## config.mk

```make
export PLATFORM = ihp-sg13g2
export DESIGN_NAME = lzw_backward_byte_reverse_flat
export DESIGN_NICKNAME = d
export VERILOG_FILES = /design/src/rtl/lzw_backward_byte_reverse_if.sv /design/src/rtl/lzw_backward_byte_reverse.sv /design/src/flat_wrapper.sv
export SDC_FILE = /design/constraint.sdc
export NUM_CORES = 1
export LEC_CHECK = 0
export BUFFER_PORTS_ARGS = -buffer_cell sg13g2_buf_4
export CAP_MARGIN = 40
export CORE_MARGIN = 17
export CORE_UTILIZATION = 61
export DETAILED_ROUTE_END_ITERATION = 16
export HOLD_SLACK_MARGIN = 0.1
export PLACE_DENSITY = 0.89
export SKIP_CTS_REPAIR_TIMING = 1
export SLEW_MARGIN = 20
export SYNTH_ARGS = -nofsm -noshare
export SYNTH_HDL_FRONTEND = slang
export SYNTH_SLANG_ARGS = --single-unit
```

## constraint.sdc

```tcl
create_clock -name I_sys_clk -period 1.8 [get_ports I_sys_clk]
set_input_delay 0.09 -clock I_sys_clk [delete_from_list [all_inputs] [get_ports I_sys_clk]]
set_output_delay 0.09 -clock I_sys_clk [all_outputs]
set_load 0.1 [all_outputs]
```

## src/rtl/lzw_backward_byte_reverse_if.sv

```systemverilog
// Byte-reverse stage bus: upstream recovered-byte/close signals plus the
// downstream forward-order payload stream.
interface lzw_backward_byte_reverse_if;
    logic [7:0] I_recv_data;
    logic       I_recv_data_en;
    logic       I_reverse_byte_flag;
    logic [4:0] I_reverse_byte_num;
    logic       I_reverse_byte_num_wren;
    logic [7:0] O_data;
    logic       O_data_en;
    logic       O_data_last;

    modport master (
        output I_recv_data,
        output I_recv_data_en,
        output I_reverse_byte_flag,
        output I_reverse_byte_num,
        output I_reverse_byte_num_wren,
        input  O_data,
        input  O_data_en,
        input  O_data_last
    );

    modport slave (
        input  I_recv_data,
        input  I_recv_data_en,
        input  I_reverse_byte_flag,
        input  I_reverse_byte_num,
        input  I_reverse_byte_num_wren,
        output O_data,
        output O_data_en,
        output O_data_last
    );
endinterface

```

## src/rtl/lzw_backward_byte_reverse.sv

```systemverilog
// Captures reverse-order LZW strings into two 32-byte ping-pong stacks and replays
// them forward. Optional statistics counters: define LZW_REVERSE_STAT_EN.
module lzw_backward_byte_reverse (
    input  logic                              I_sys_clk,
    input  logic                              I_sys_rst_n,
    input  logic                              I_state_clr,
    lzw_backward_byte_reverse_if.slave        bus,
    output logic                              O_overflow,
    output logic                              O_len_err,
    output logic [31:0]                       O_string_cnt,
    output logic [31:0]                       O_byte_cnt
);

    typedef enum logic [1:0] {
        BANK_FREE,
        BANK_FILL,
        BANK_DRAIN
    } bank_state_e;

    typedef enum logic {
        DRN_IDLE,
        DRN_RUN
    } drain_state_e;

    logic [7:0]   mem_q [2][32];

    bank_state_e  bank_st_q [2];
    bank_state_e  bank_st_d [2];
    logic [4:0]   last_idx_q [2];
    logic [4:0]   last_idx_d [2];
    logic         cap_bank_q, cap_bank_d;
    logic [5:0]   wr_cnt_q, wr_cnt_d;

    drain_state_e drn_st_q, drn_st_d;
    logic         rd_bank_q, rd_bank_d;
    logic [4:0]   rd_ptr_q, rd_ptr_d;

    logic [7:0]   data_q, data_d;
    logic         data_en_q, data_en_d;
    logic         data_last_q, data_last_d;
    logic         ovf_q, ovf_d;
    logic         lerr_q, lerr_d;

    logic         cap_stall;
    logic         byte_ok;
    logic         byte_drop;
    logic         lit_close;
    logic [5:0]   cnt_final;
    logic         close_req;
    logic         close_ok;
    logic         len_mismatch;

    // Capture bank still draining means the previous close is pending: stall.
    always_comb begin
        cap_stall    = (bank_st_q[cap_bank_q] == BANK_DRAIN);
        byte_ok      = bus.I_recv_data_en && !cap_stall && !wr_cnt_q[5];
        byte_drop    = bus.I_recv_data_en && !byte_ok;
        lit_close    = byte_ok && !bus.I_reverse_byte_flag && (wr_cnt_q == 6'd0);
        cnt_final    = wr_cnt_q + {5'd0, byte_ok};
        close_req    = bus.I_reverse_byte_num_wren || lit_close;
        close_ok     = close_req && (cnt_final != 6'd0);
        len_mismatch = bus.I_reverse_byte_num_wren &&
                       ((cnt_final == 6'd0) || ({1'b0, bus.I_reverse_byte_num} != cnt_final));
    end

    always_ff @(posedge I_sys_clk) begin
        if (byte_ok) begin
            mem_q[cap_bank_q][wr_cnt_q[4:0]] <= bus.I_recv_data;
        end
    end

    always_comb begin
        bank_st_d   = bank_st_q;
        last_idx_d  = last_idx_q;
        cap_bank_d  = cap_bank_q;
        wr_cnt_d    = wr_cnt_q;
        drn_st_d    = drn_st_q;
        rd_bank_d   = rd_bank_q;
        rd_ptr_d    = rd_ptr_q;
        data_d      = data_q;
        data_en_d   = 1'b0;
        data_last_d = 1'b0;
        ovf_d       = ovf_q | byte_drop;
        lerr_d      = lerr_q | len_mismatch;

        if (close_ok) begin
            bank_st_d[cap_bank_q]  = BANK_DRAIN;
            last_idx_d[cap_bank_q] = 5'(cnt_final - 6'd1);
            cap_bank_d             = !cap_bank_q;
            wr_cnt_d               = '0;
        end else if (byte_ok) begin
            bank_st_d[cap_bank_q]  = BANK_FILL;
            wr_cnt_d               = cnt_final;
        end

        // Closes always alternate banks, so drains follow rd_bank in close order.
        case (drn_st_q)
            DRN_IDLE: begin
                if (bank_st_q[rd_bank_q] == BANK_DRAIN) begin
                    rd_ptr_d = last_idx_q[rd_bank_q];
                    drn_st_d = DRN_RUN;
                end
            end
            DRN_RUN: begin
                data_d      = mem_q[rd_bank_q][rd_ptr_q];
                data_en_d   = 1'b1;
                data_last_d = (rd_ptr_q == 5'd0);
                if (rd_ptr_q == 5'd0) begin
                    bank_st_d[rd_bank_q] = BANK_FREE;
                    rd_bank_d            = !rd_bank_q;
                    drn_st_d             = DRN_IDLE;
                end else begin
                    rd_ptr_d = rd_ptr_q - 5'd1;
                end
            end
            default: drn_st_d = DRN_IDLE;
        endcase
    end

    always_ff @(posedge I_sys_clk) begin
        if (!I_sys_rst_n) begin
            bank_st_q[0]  <= BANK_FREE;
            bank_st_q[1]  <= BANK_FREE;
            last_idx_q[0] <= '0;
            last_idx_q[1] <= '0;
            cap_bank_q    <= 1'b0;
            wr_cnt_q      <= '0;
            drn_st_q      <= DRN_IDLE;
            rd_bank_q     <= 1'b0;
            rd_ptr_q      <= '0;
            data_q        <= '0;
            data_en_q     <= 1'b0;
            data_last_q   <= 1'b0;
            ovf_q         <= 1'b0;
            lerr_q        <= 1'b0;
        end else begin
            bank_st_q     <= bank_st_d;
            last_idx_q    <= last_idx_d;
            cap_bank_q    <= cap_bank_d;
            wr_cnt_q      <= wr_cnt_d;
            drn_st_q      <= drn_st_d;
            rd_bank_q     <= rd_bank_d;
            rd_ptr_q      <= rd_ptr_d;
            data_q        <= data_d;
            data_en_q     <= data_en_d;
            data_last_q   <= data_last_d;
            ovf_q         <= ovf_d;
            lerr_q        <= lerr_d;
        end
    end

    assign bus.O_data      = data_q;
    assign bus.O_data_en   = data_en_q;
    assign bus.O_data_last = data_last_q;
    assign O_overflow      = ovf_q;
    assign O_len_err       = lerr_q;

`ifdef LZW_REVERSE_STAT_EN
    logic [31:0] str_cnt_q, str_cnt_d;
    logic [31:0] byte_cnt_q, byte_cnt_d;

    always_comb begin
        str_cnt_d  = str_cnt_q  + {31'd0, data_en_q && data_last_q};
        byte_cnt_d = byte_cnt_q + {31'd0, data_en_q};
    end

    always_ff @(posedge I_sys_clk) begin
        if (!I_sys_rst_n || I_state_clr) begin
            str_cnt_q  <= '0;
            byte_cnt_q <= '0;
        end else begin
            str_cnt_q  <= str_cnt_d;
            byte_cnt_q <= byte_cnt_d;
        end
    end

    assign O_string_cnt = str_cnt_q;
    assign O_byte_cnt   = byte_cnt_q;
`else
    logic unused_state_clr;
    assign unused_state_clr = I_state_clr;
    assign O_string_cnt     = '0;
    assign O_byte_cnt       = '0;
`endif

endmodule
```

## src/flat_wrapper.sv

```systemverilog
// flat-port wrapper written by rule: the top's interface ports become plain ports
module lzw_backward_byte_reverse_flat 
  (I_sys_clk, I_sys_rst_n, I_state_clr, O_overflow, O_len_err, O_string_cnt, O_byte_cnt, bus_I_recv_data, bus_I_recv_data_en, bus_I_reverse_byte_flag, bus_I_reverse_byte_num, bus_I_reverse_byte_num_wren, bus_O_data, bus_O_data_en, bus_O_data_last);
  lzw_backward_byte_reverse_if bus_i ();
  input  logic I_sys_clk;
  input  logic I_sys_rst_n;
  input  logic I_state_clr;
  output logic O_overflow;
  output logic O_len_err;
  output logic [31:0] O_string_cnt;
  output logic [31:0] O_byte_cnt;
  input wire logic [$bits(bus_i.I_recv_data)-1:0] bus_I_recv_data;
  input wire logic [$bits(bus_i.I_recv_data_en)-1:0] bus_I_recv_data_en;
  input wire logic [$bits(bus_i.I_reverse_byte_flag)-1:0] bus_I_reverse_byte_flag;
  input wire logic [$bits(bus_i.I_reverse_byte_num)-1:0] bus_I_reverse_byte_num;
  input wire logic [$bits(bus_i.I_reverse_byte_num_wren)-1:0] bus_I_reverse_byte_num_wren;
  output wire logic [$bits(bus_i.O_data)-1:0] bus_O_data;
  output wire logic [$bits(bus_i.O_data_en)-1:0] bus_O_data_en;
  output wire logic [$bits(bus_i.O_data_last)-1:0] bus_O_data_last;
  assign bus_i.I_recv_data = bus_I_recv_data;
  assign bus_i.I_recv_data_en = bus_I_recv_data_en;
  assign bus_i.I_reverse_byte_flag = bus_I_reverse_byte_flag;
  assign bus_i.I_reverse_byte_num = bus_I_reverse_byte_num;
  assign bus_i.I_reverse_byte_num_wren = bus_I_reverse_byte_num_wren;
  assign bus_O_data = bus_i.O_data;
  assign bus_O_data_en = bus_i.O_data_en;
  assign bus_O_data_last = bus_i.O_data_last;
  lzw_backward_byte_reverse u_core (.I_sys_clk(I_sys_clk), .I_sys_rst_n(I_sys_rst_n), .I_state_clr(I_state_clr), .bus(bus_i), .O_overflow(O_overflow), .O_len_err(O_len_err), .O_string_cnt(O_string_cnt), .O_byte_cnt(O_byte_cnt));
endmodule
```

# Word level (Yosys, flattened, before mapping)
# Memory sizes are Yosys's and may differ from the RTL's. A register that Yosys moved wholly into a read port is not among the register bits.
# Cells that the tools add are included.
# W data, S select, Z words.
dict set report classes {
  add_sub_neg 3
  magnitude_cmp 7
  bitwise 16
  n_reduce_logical 26
  n_eq_ne 5
  muxes 36
}
# operator n
set ops {}
lappend ops {{$mux W256} 1}
lappend ops {{$bmux W8 S5} 1}
lappend ops {{$demux W8 S5} 1}
lappend ops {{$mux W5} 6}
lappend ops {{$mux W8} 3}
lappend ops {{$mux W2} 8}
lappend ops {{$mux W4} 4}
lappend ops {{$ge A6 B6 Y1 const B} 2}
lappend ops {{$logic_not A6 Y1} 2}
lappend ops {{$not A5 Y6} 2}
lappend ops {{$bwmux W10} 1}
lappend ops {{$logic_and A1 B1 Y1} 10}
lappend ops {{$pmux W5 S2} 1}
lappend ops {{$sub A5 B1 Y5 const B} 2}
lappend ops {{$add A6 B1 Y6} 1}
lappend ops {{$logic_not A1 Y1} 6}
lappend ops {{$lt A6 B1 Y1 const B} 1}
lappend ops {{$mux W1} 6}
lappend ops {{$ne A5 B6 Y1} 1}
lappend ops {{$reduce_and A2 Y1} 3}
lappend ops {{$reduce_bool A6 Y1} 1}
lappend ops {{$demux W5 S1} 1}
lappend ops {{$logic_not A5 Y1} 1}
lappend ops {{$and A2 B2 Y2} 2}
lappend ops {{other kinds (16)} 26}
dict set report word_totals {
  n_memories 1
  mem_bits_rw 512
  input_bits 19
  output_inout_bits 76
  reg_bits 40
}
# name words width rd rd_ports_with_merged_regs write_ports line
set memory_table {}
lappend memory_table {u_core.mem_q 2 256 1 1 1 lzw_backward_byte_reverse.sv:25} ;# logic [7:0] mem_q [2][32];

# Depth between registers and ports, before layout
# Gate-level depths: netlist of run 1.
dict set report logic_depth {
  word_depth 16
  mapped_depth 10
  mapped_depth_nobuf 7
}

# Least setup slack after synthesis of run 1
# OpenSTA, ideal clock, no wires.
dict set report synth_path {
  path_kind {register to register}
  from {reg u_core.rd_ptr_q[1]}
  to {reg u_core.data_q[7] (netlist: u_core.bus.O_data[7])}
  path_stages_with_launch 9
  setup_time_ns 0.127
  path_slack_ns 0.381
  n_path_buf 4
  arrival_time_ns 1.291
  required_ns 1.673
  cell_sequence {dfrbpq_1 > buf_4 > buf_8 > buf_4 > buf_4 > mux4_1 > mux4_1 > a22oi_1 > nand3_1}
}
dict set report synth_via {
  elab_chain_len 4
}
# item line
set synth_lines {}
lappend synth_lines {{start: declaration} lzw_backward_byte_reverse.sv:36} ;# logic [4:0] rd_ptr_q, rd_ptr_d;
lappend synth_lines {{start signal: assignment} lzw_backward_byte_reverse.sv:143} ;# rd_ptr_q <= rd_ptr_d;
lappend synth_lines {{$not A5 Y6 (not written as such)} lzw_backward_byte_reverse.sv:105} ;# data_d = mem_q[rd_bank_q][rd_ptr_q];
lappend synth_lines {{$bmux W8 S5} lzw_backward_byte_reverse.sv:105}
lappend synth_lines {{$mux W8 (not written as such) (2 in a row)} lzw_backward_byte_reverse.sv:105}
lappend synth_lines {{end signal: assignment} lzw_backward_byte_reverse.sv:144} ;# data_q <= data_d;
lappend synth_lines {{end: declaration} lzw_backward_byte_reverse.sv:38} ;# logic [7:0] data_q, data_d;
# Every way passes these cells. The select of a mux whose other input is x is not followed.
# A chain may end at the register's enable or synchronous reset.

# Worst setup path after layout of run 1
dict set report layout_path {
  from {reg u_core.rd_ptr_q[1]}
  to {reg u_core.data_q[6] (netlist: u_core.bus.O_data[6])}
}
# The elaborated chain is that of the path after synthesis.

==> impl_metrics.tcl, run 1 <==
set metrics [dict create \
    fp.dieW_microns 316 \
    routed_wl_microns 100000 \
    setup.reg_to_reg.worst_slack_ps 70 \
    routed_via_density 6.63 \
    metal4_wirelength_microns 6010 \
    starting_density_of_the_core 0.617 \
    flop_and_latch_count_out_of_synthesis 553 \
    initial_antenna_violation_count 0 \
    core_sq_um 78700 \
    critPathMaxFanout 5 \
    taps 0 \
    grt_pass1_vias 18100 \
    cts_max_path_buffers 3 \
    port_buffers 29 \
    reg2reg_to "u_core.bus.O_data[6]" \
    total_of_fill_cells_in_the_finished_design 2805 \
    powerDensity_nw_per_um2 581 \
    worst-path-buf-inv 2 \
    cts_max_level 4 \
    max_fanout_violation_count 1 \
    p_leak_uw 1.79 \
    vdd_ir_drop_max_mv 12.9 \
    detail_route.iter0.violations 1375 \
    detailedRoute.firstPassIterationCount 5 \
    yosysSeqAreaShare 0.558 \
    die_y_microns 316 \
    setup_total_negative_slack_ps 0 \
    start_kind "flop" \
    postSynthCellCount 1887 \
    tritoncts_num_sinks 553 \
    slew_headroom 0.821 \
    status "finished with violations" \
    arrival_ps 1910 \
    slew_viol_final 0 \
    worst_path_largest_cell_delay_ps 330 \
    whs_endpoint "u_core.O_len_err" \
    metal3_wirelength_microns 42200 \
    worstMarginPinSlew_ps 450 \
    cts-buffers-inserted 87 \
    min_path_type "input port to flop" \
    design.final.nets 2644 \
    final.setup_skew_ps 7.76 \
    fin_crit_sh 0.964 \
    seqCellArea_sq_um 27100 \
    grt_setup_unrepaired "false" \
    finalPower_uw 33500 \
    antenna_cells_inserted 0 \
    mappedNetlistArea_sq_um 48500 \
    drive_above_1_share 0.0884 \
    final_util 0.732 \
    cts.clk_slew.worst_paths_ps 20 \
    global_route_wire_length_before_repair_microns 148000 \
    drc_errors 0 \
    gpl.final_weighted_congestion 0.482 \
    most_used_standard_cell_by_instance_count_after_synthesis "sg13g2_dfrbpq_1" \
    netlist_top_cells_area "sg13g2_dfrbpq_1 (56%), sg13g2_mux2_1 (20%), sg13g2_mux4_1 (11%)" \
    grtUsageTotal 0.130 \
    max_freq_mhz 577 \
    dieArea_sq_um 99900 \
    critPathCaptureType "flop" \
    layout-area-overhead-vs-synth_pct 18.8 \
    required_ps 1980 \
    dr_total_vias 17500 \
    crit_family "multiplexers" \
    crit_path_cell_trace "buf_2, buf_1, mux4_1, mux2_1, a22oi_1, nand3_1, a21oi_1, a221oi_1" \
    postRouteAntennaNets 0 \
    setup_violations 0 \
    global_route.overflow_total 0 \
    netlist_top_cells_count "sg13g2_dfrbpq_1 (553), sg13g2_mux2_1 (541), sg13g2_mux4_1 (142), sg13g2_buf_1 (130), sg13g2_buf_2 (72)" \
    dominantRegCellSynth "sg13g2_dfrbpq_1" \
    synth_top_cell_area_share 0.558 \
    tritoncts "done" \
    reg2reg_depth 8 \
    violations "max-fanout violations" \
    multi_input_comb_area_sq_um 18600 \
    routedLengthmetal2_microns 51800 \
    critPathSlowestCell "sg13g2_mux4_1" \
    min_path_cells 4 \
    synth.avg_cell_area_sq_um 25.7 \
    detailed_place_hpwl_microns 70000 \
    placement.cell_area_sq_um 53000 \
    root_cell_of_the_clock_tree "sg13g2_buf_16" \
    floorplan.io_pins 95 \
    hold_start "bus_I_reverse_byte_num[1]" \
    grt_max_degree 17 \
    cap_viol_max_count 0 \
    yosys_warnings 1 \
    site_row_count 74 \
    final_hold_viol_count 0 \
    worst-setup-path-type "flop to flop" \
    clkLatencyLatePin_ps 320 \
    worstSetupPathDepth 8 \
    rr_startpoint "u_core.rd_ptr_q[1]" \
    synth.distinct_cells 41 \
    fin_area_sq_um 57600 \
    final.min_clock_period_ps 1730 \
    yosysTopAreaCell "sg13g2_dfrbpq_1" \
    routedWlPerCell_microns 38.0 \
]
[flip-flops by register name (all words and copies together), names as in the netlist, named ones only]
name and count:
u_core.last_idx_q 10, u_core.wr_cnt_q 6, u_core.rd_bank_q 1, u_core.drn_st_q 1, u_core.bus.O_data_last 1, u_core.bank_st_q 4, u_core.O_overflow 1, u_core.bus.O_data 8
u_core.rd_ptr_q 5, u_core.bus.O_data_en 1, u_core.cap_bank_q 1, u_core.mem_q 512, u_core.O_len_err 1
[placed cells by master, fill, tap and decap left out, types with 12 or more instances in the layout]
cell type,synthesis,routed
sg13g2_dfrbpq_1,553,553
sg13g2_tiehi,1,553
sg13g2_mux2_1,541,541
sg13g2_buf_1,130,182
sg13g2_mux4_1,142,142
sg13g2_buf_16,0,98
sg13g2_nor2_1,70,70
sg13g2_tielo,1,64
sg13g2_nand2_1,63,62
sg13g2_buf_2,72,51
sg13g2_buf_4,29,45
sg13g2_a21oi_1,37,37
sg13g2_o21ai_1,33,33
sg13g2_nand2b_1,21,21
sg13g2_and2_1,19,19
sg13g2_nor3_1,17,17
sg13g2_nand3_1,16,16
sg13g2_inv_1,12,13
sg13g2_nor2b_1,12,12
sg13g2_buf_8,19,12
[worst reg2reg max path: stages, from the launching register on]
cell	delay [ps]
sg13g2_dfrbpq_1	260
sg13g2_buf_2	140
sg13g2_buf_1	230
sg13g2_mux4_1	330
sg13g2_mux2_1	160
sg13g2_a22oi_1	170
sg13g2_nand3_1	140
sg13g2_a21oi_1	100
sg13g2_a221oi_1	60
[through the flow]
step	instances	setup slack [ps]	hold WS, ps
2_1_floorplan	2502	381	210
3_3_place_gp	2524	119	278
3_5_place_dp	2524	55.2	283
4_1_cts	2623	23.5	-86.1
5_1_grt	2635	8.67	100
6_report	2635	65.4	93.4
[worst max-delay path by stage]
| stage | from | to | slack [ps] |
|---|---|---|---|
| 4_1_cts | u_core.wr_cnt_q[5] | u_core.mem_q[0][98] | 20 |
| 5_1_grt | u_core.rd_ptr_q[1] | u_core.bus.O_data[6] | 9 |
| 3_3_place_gp | u_core.wr_cnt_q[5] | u_core.mem_q[0][101] | 120 |
| 3_5_place_dp | u_core.wr_cnt_q[5] | u_core.mem_q[0][225] | 60 |
| 6_report | u_core.rd_ptr_q[1] | u_core.bus.O_data[6] | 70 |
| 2_1_floorplan | u_core.rd_ptr_q[1] | u_core.bus.O_data[7] | 380 |
[metal layers]
layer / part of all wire / vias up / track usage
Metal4: 0.060 / 6 / 0.00944
Metal5: 0.00053 / - / 0
Metal3: 0.42 / 725 / 0.194
Metal2: 0.52 / 8562 / 0.329
Metal1: - / 8190 / -
[cell families (layout without fill, tap and decap cells)]
family / Yosys count / in the layout / share of synthesized area
xor gates and xnor gates: 13 / 13 / 0.00389
muxes: 683 / 683 / 0.314
other: 2 / 617 / 0.000299
and+or+nand+nor: 264 / 264 / 0.0473
buffers and inverters: 280 / 413 / 0.0575
AOI/OAI and AO/OA: 92 / 92 / 0.0188
DFF: 553 / 553 / 0.558
[final cells by class]
class / count / share of cell area
multi-input cells: 1052 / 0.323
tie cells: 617 / 0.0777
clock buffers: 98 / 0.0772
clock inverters: 1 / 0.0000945
inverters: 13 / 0.00132
repair buffers: 301 / 0.0503
flip-flops and latches: 553 / 0.470
[power by group]
group	internal [uW]	switching, uW
clock network	7900	3810
registers	17400	261
logic	2020	2050
total	27300	6120
No activity file was read; power rests on OpenSTA's default activity.
==> run 2: changes to the inputs <==
CORE_ASPECT_RATIO = 2   (was not set)
==> run 2 against run 1 <==
The run still ends with max-fanout violations unresolved. Die area rose by 1.2%. Cell count unchanged. Non-clock buffer count is the same. Critical path type unchanged. Largest cell class unchanged. Largest power group unchanged.
==> impl_metrics.tcl, run 2 (synthesis gave the netlist of run 1 again) <==
set metrics [dict create \
    arrival_ps 1910 \
    initial_antenna_violation_count 0 \
    required_ps 2000 \
    switching_share 0.185 \
    detail_route.iter0.violations 1400 \
    antenna_cells_inserted 0 \
    reg2reg_depth 6 \
    crit_path_cell_trace "buf_1, nor2_1, and2_1, nand2_1, buf_1, mux2_1" \
    status "finished with violations" \
    cts_max_level 4 \
    slew_headroom 0.818 \
    setup_violations 0 \
    grtUsageTotal 0.131 \
    fin_crit_sh 0.947 \
    grt_setup_unrepaired "false" \
    critPathSlowestCell "sg13g2_and2_1" \
    p_leak_uw 1.81 \
    cts_max_path_buffers 3 \
    floorplan.io_pins 95 \
    crit_family "simple AND/OR/NAND/NOR gates" \
    total_switching_power_uw 6190 \
    dr_total_vias 17800 \
    p_comb_frac 0.121 \
    tritoncts "done" \
    cts-buffers-inserted 87 \
    finalPower_uw 33500 \
    worstSetupPathDepth 6 \
    routedWlPerCell_microns 38.8 \
    setup_total_negative_slack_ps 0 \
    critPathCaptureType "flop" \
    start_kind "flop" \
    taps 0 \
    port_buffers 29 \
    detailedRoute.firstPassIterationCount 5 \
    dieArea_sq_um 101000 \
    cts.clk_slew.worst_paths_ps 20 \
    final_cell_mix "sg13g2_dfrbpq_1 (553), sg13g2_tiehi (553), sg13g2_mux2_1 (541)" \
    rr_startpoint "u_core.wr_cnt_q[1]" \
    fp.dieW_microns 233 \
    cp-endpoint "u_core.mem_q[0][184]" \
    clock_power_share 0.351 \
    setup.reg_to_reg.worst_slack_ps 100 \
    global_route.overflow_total 0 \
    postRouteAntennaNets 0 \
    critPathMaxFanout 8 \
    final_hold_viol_count 0 \
    final.min_clock_period_ps 1700 \
    max_freq_mhz 587 \
    starting_density_of_the_core 0.615 \
    die_y_microns 433 \
    detailed_place_hpwl_microns 72500 \
    internal_power_uw 27300 \
    worst-path-buf-inv 2 \
    drc_errors 0 \
    tritoncts_num_sinks 553 \
    critPathLaunch "u_core.wr_cnt_q[1]" \
    global_route_wire_length_before_repair_microns 150000 \
    grt_pass1_vias 18000 \
    powerDensity_nw_per_um2 582 \
    reg2reg_to "u_core.mem_q[0][184]" \
    violations "max-fanout violations" \
    layout-area-overhead-vs-synth_pct 18.8 \
    largest_register_ffs 512 \
    clkLatencyLatePin_ps 330 \
    max_fanout_violation_count 1 \
    metal3_wirelength_microns 36900 \
    routed_wl_microns 102000 \
    worst-setup-path-type "flop to flop" \
    vdd_ir_drop_max_mv 35.7 \
    drive_above_1_share 0.0922 \
    cap_viol_max_count 0 \
    routed_via_density 6.76 \
    critical-path-top-cell-by-count "sg13g2_buf_1" \
    design.final.nets 2644 \
    gpl.final_weighted_congestion 0.555 \
    min_path_type "input port to flop" \
    core_sq_um 78900 \
    power_frac_seq 0.528 \
    metal4_wirelength_microns 8210 \
    worstMarginPinSlew_ps 455 \
    grt_max_degree 17 \
    root_cell_of_the_clock_tree "sg13g2_buf_16" \
    slew_viol_final 0 \
    worst_path_largest_cell_delay_ps 340 \
    site_row_count 105 \
    final.setup_skew_ps 8.89 \
    routedLengthmetal2_microns 56900 \
]
[run 2: layout make-up]
type / instances / area, sq um
clock buffers: 98 / 4450
clock inverters: 1 / 5.44
fillers: 2799 / 21300
inverters: 13 / 76.2
multi-input cells: 1052 / 18600
flip-flops and latches: 553 / 27100
tie cells: 617 / 4480
repair buffers: 301 / 2900
[run 2: per-stage QoR]
stage | worst slack, ps | instance area, sq um | std cells | hold WS (ps) | util
after floorplan | 381 | 53000 | 2502 | 210 | -
after global placement | 93.8 | 53000 | 2525 | 277 | 0.672
after detailed placement | 28.8 | 53000 | 2525 | 280 | 0.672
after CTS | 10.8 | 57400 | 2624 | -80.3 | 0.728
after global routing | 32.4 | 57600 | 2635 | 118 | 0.730
final | 95.2 | 57600 | 2635 | 152 | 0.730
[run 2: how the worst min path moves through the flow]
stage	end	from	slack, ps	cells past startpoint
3_5_place_dp	u_core.rd_ptr_q[4]	I_sys_rst_n	280	2
2_1_floorplan	u_core.O_overflow	bus_I_recv_data_en	210	2
5_1_grt	u_core.O_len_err	bus_I_reverse_byte_num[0]	120	4
4_1_cts	u_core.bus.O_data[4]	I_sys_rst_n	-80	3
6_report	u_core.O_len_err	bus_I_reverse_byte_num[0]	150	4
3_3_place_gp	u_core.last_idx_q[9]	u_core.last_idx_q[9]	280	2
[run 2: layer usage]
metal / part of all wire / vias up / track usage
Metal1: - / 8208 / -
Metal2: 0.56 / 8725 / 0.361
Metal3: 0.36 / 852 / 0.167
Metal4: 0.080 / 23 / 0.0179
Metal5: 0.0020 / - / 0
[run 2: power groups by stage]
| stage | Sequential (uW) | Combinational, uW | Clock, uW |
|---|---|---|---|
| floorplan | 17800 | 3050 | 0 |
| global placement | 17800 | 3860 | 0 |
| detailed placement | 17800 | 3920 | 0 |
| CTS | 17700 | 3960 | 11700 |
| global route | 17700 | 4250 | 12200 |
| finish | 17700 | 4060 | 11800 |
[run 2: worst register-to-register path, delay by kind of cell (launching register included)]
family	cells	stage delay, ps
buffers and inverters	2	420
muxes	1	210
DFF	1	220
and+or+nand+nor	3	740
==> run 3: changes to the inputs <==
ABC_AREA = 1   (was not set)
==> run 3 against run 2 <==
The run still ends with max-fanout violations unresolved. Routed wire length increased by 28%. First-iteration DRC count increased by 150%. Die area increased by 1.8%. Combinational power increased by 54%. Synthesized cell count increased by 71%. Clock-buffer cell count unchanged. Clock power about the same. Final area increased by 5.7%. Via count increased by 57%. Critical endpoint is now u_core.bus.O_data[2]. Largest power group unchanged.
==> impl_metrics.tcl, run 3 <==
set metrics [dict create \
    port_buffers 29 \
    routed_via_density 6.75 \
    postSynthCellCount 3226 \
    detailed_place_hpwl_microns 85000 \
    global_route.overflow_total 0 \
    synth.avg_cell_area_sq_um 15.3 \
    critPathCaptureType "flop" \
    slew_viol_final 0 \
    numPlacedInstances 3988 \
    core_sq_um 80600 \
    dominantRegCellSynth "sg13g2_dfrbpq_1" \
    detailedRoute.firstPassIterationCount 5 \
    die_y_microns 437 \
    layout-area-overhead-vs-synth_pct 23.0 \
    starting_density_of_the_core 0.614 \
    vdd_ir_drop_max_mv 16.0 \
    synth.distinct_cells 34 \
    flop_and_latch_count_out_of_synthesis 553 \
    routedLengthmetal2_microns 61500 \
    detail_route.iter0.violations 3438 \
    yosysTopAreaCell "sg13g2_dfrbpq_1" \
    worstMarginPinSlew_ps 399 \
    routed_wl_microns 131000 \
    start_kind "flop" \
    status "finished with violations" \
    fp.dieW_microns 235 \
    critPathMaxFanout 8 \
    cts.clk_slew.worst_paths_ps 30 \
    netlist_top_cells_count "sg13g2_o21ai_1 (727), sg13g2_nand2_1 (560), sg13g2_dfrbpq_1 (553), sg13g2_buf_1 (283), sg13g2_a21oi_1 (259)" \
    cts-buffers-inserted 87 \
    final_cells 4134 \
    required_ps 2000 \
    synth_top_cell_area_share 0.547 \
    metal3_wirelength_microns 43900 \
    gpl.final_weighted_congestion 0.526 \
    slew_headroom 0.841 \
    yosysSeqAreaShare 0.547 \
    dieArea_sq_um 103000 \
    min_path_type "input port to flop" \
    tritoncts_num_sinks 553 \
    drive_above_1_share 0.0907 \
    fin_crit_sh 0.993 \
    cts_max_level 4 \
    root_cell_of_the_clock_tree "sg13g2_buf_16" \
    rr_startpoint "u_core.rd_ptr_q[1]" \
    final_hold_viol_count 0 \
    cap_viol_max_count 0 \
    grt_max_degree 17 \
    powerDensity_nw_per_um2 591 \
    max_freq_mhz 560 \
    setup_violations 0 \
    final.setup_skew_ps 14.7 \
    most_used_standard_cell_by_instance_count_after_synthesis "sg13g2_o21ai_1" \
    grtUsageTotal 0.161 \
    grt_setup_unrepaired "true" \
    postRouteAntennaNets 0 \
    maxUsedRoutingLayer "Metal5" \
    tritoncts "done" \
    worst_path_largest_cell_delay_ps 240 \
    netlist_top_cells_area "sg13g2_dfrbpq_1 (55%), sg13g2_o21ai_1 (13%), sg13g2_nand2_1 (8.2%)" \
    cts_max_path_buffers 3 \
    metal4_wirelength_microns 24900 \
    design.final.nets 4143 \
    global_route_wire_length_before_repair_microns 190000 \
    dr_total_vias 27900 \
    max_fanout_violation_count 1 \
    initial_antenna_violation_count 0 \
    arrival_ps 1990 \
    final_util 0.756 \
    floorplan.io_pins 95 \
    mappedNetlistArea_sq_um 49500 \
    crit_family "simple AND/OR/NAND/NOR gates" \
    routedWlPerCell_microns 31.6 \
    crit_path_cell_trace "buf_4, buf_8, buf_8, buf_4, a21oi_1, o21ai_1, nand3_1, nand3_1, nand3_1, nand3_1, and2_1, a21oi_1" \
    taps 0 \
    critPathLaunch "u_core.rd_ptr_q[1]" \
    worst-path-buf-inv 4 \
    violations "max-fanout violations" \
    clkLatencyLatePin_ps 330 \
    antenna_cells_inserted 0 \
    p_leak_uw 1.72 \
    layout.cells.most_common "sg13g2_o21ai_1" \
    final.min_clock_period_ps 1790 \
    largest_register_ffs 512 \
    critPathSlowestCell "sg13g2_nand3_1" \
    grt_pass1_vias 25300 \
    site_row_count 106 \
    drc_errors 0 \
    critical-path-top-cell-by-count "sg13g2_nand3_1" \
    worst-setup-path-type "flop to flop" \
    hold_start "bus_I_reverse_byte_num[4]" \
    yosys_warnings 1 \
    final_cell_mix "sg13g2_o21ai_1 (727), sg13g2_nand2_1 (560), sg13g2_tiehi (553)" \
]
==> run 3: tightest hold or removal path, cell delays in order <==
cell	delay, ps
sg13g2_buf_4	60
sg13g2_inv_1	30
sg13g2_nand2_1	50
sg13g2_nand2_1	30
sg13g2_nand3_1	70
sg13g2_nand2_1	40
sg13g2_a21oi_1	50
==> run 3: cells by family after synthesis <==
| logic type | Yosys count | synth area share |
|---|---|---|
| AO/OA/AOI/OAI | 1039 | 0.194 |
| XOR/XNOR | 8 | 0.00235 |
| buffers and inverters | 594 | 0.0850 |
| flip-flops | 553 | 0.547 |
| other | 2 | 0.000293 |
| AND/OR/NAND/NOR | 1030 | 0.171 |
==> run 3: final timing paths <==
path | endpoint | slack, ps | cells after the start
setup / recovery | u_core.bus.O_data[2] | 10 | 12
hold / removal | u_core.O_len_err | 140 | 7
setup reg to reg | u_core.bus.O_data[2] | 10 | 12
hold reg to reg | u_core.mem_q[0][104] | 290 | 2
==> run 3: per-stage QoR <==
step           hold slack [ps]  setup slack (ps)  instance area [sq um]  setup TNS (ps)  power [uW]
6_report                   138              13.0                  60900               0       36000
5_1_grt                    116             -69.8                  60900            -631       36800
4_1_cts                  -73.0             -54.4                  60200            -661       35500
3_5_place_dp               278              20.8                  55800               0       23600
3_3_place_gp               274               101                  55800               0       23400
2_1_floorplan              200               382                  54000               0       21500
==> run 3: cell type report <==
| class | count | area, sq um |
|---|---|---|
| inverters | 197 | 1090 |
| fillers | 2968 | 19700 |
| flip-flops and latches | 553 | 27100 |
| clock buffers | 98 | 4450 |
| clock inverters | 1 | 5.44 |
| multi-input cells | 2077 | 18300 |
| tie cells | 617 | 4480 |
| repair buffers | 591 | 5550 |
==> run 3: report_power, final <==
group	total (uW)	internal (uW)	switching, uW
Clock	11800	7900	3910
Sequential	17900	17600	328
Combinational	6260	1930	4340
==> run 3: layer usage <==
layer | up-vias | GRT usage
Metal1 | 12300 | -
Metal2 | 12700 | 0.426
Metal3 | 2794 | 0.190
Metal4 | 83 | 0.0546
Metal5 | - | 0.000136
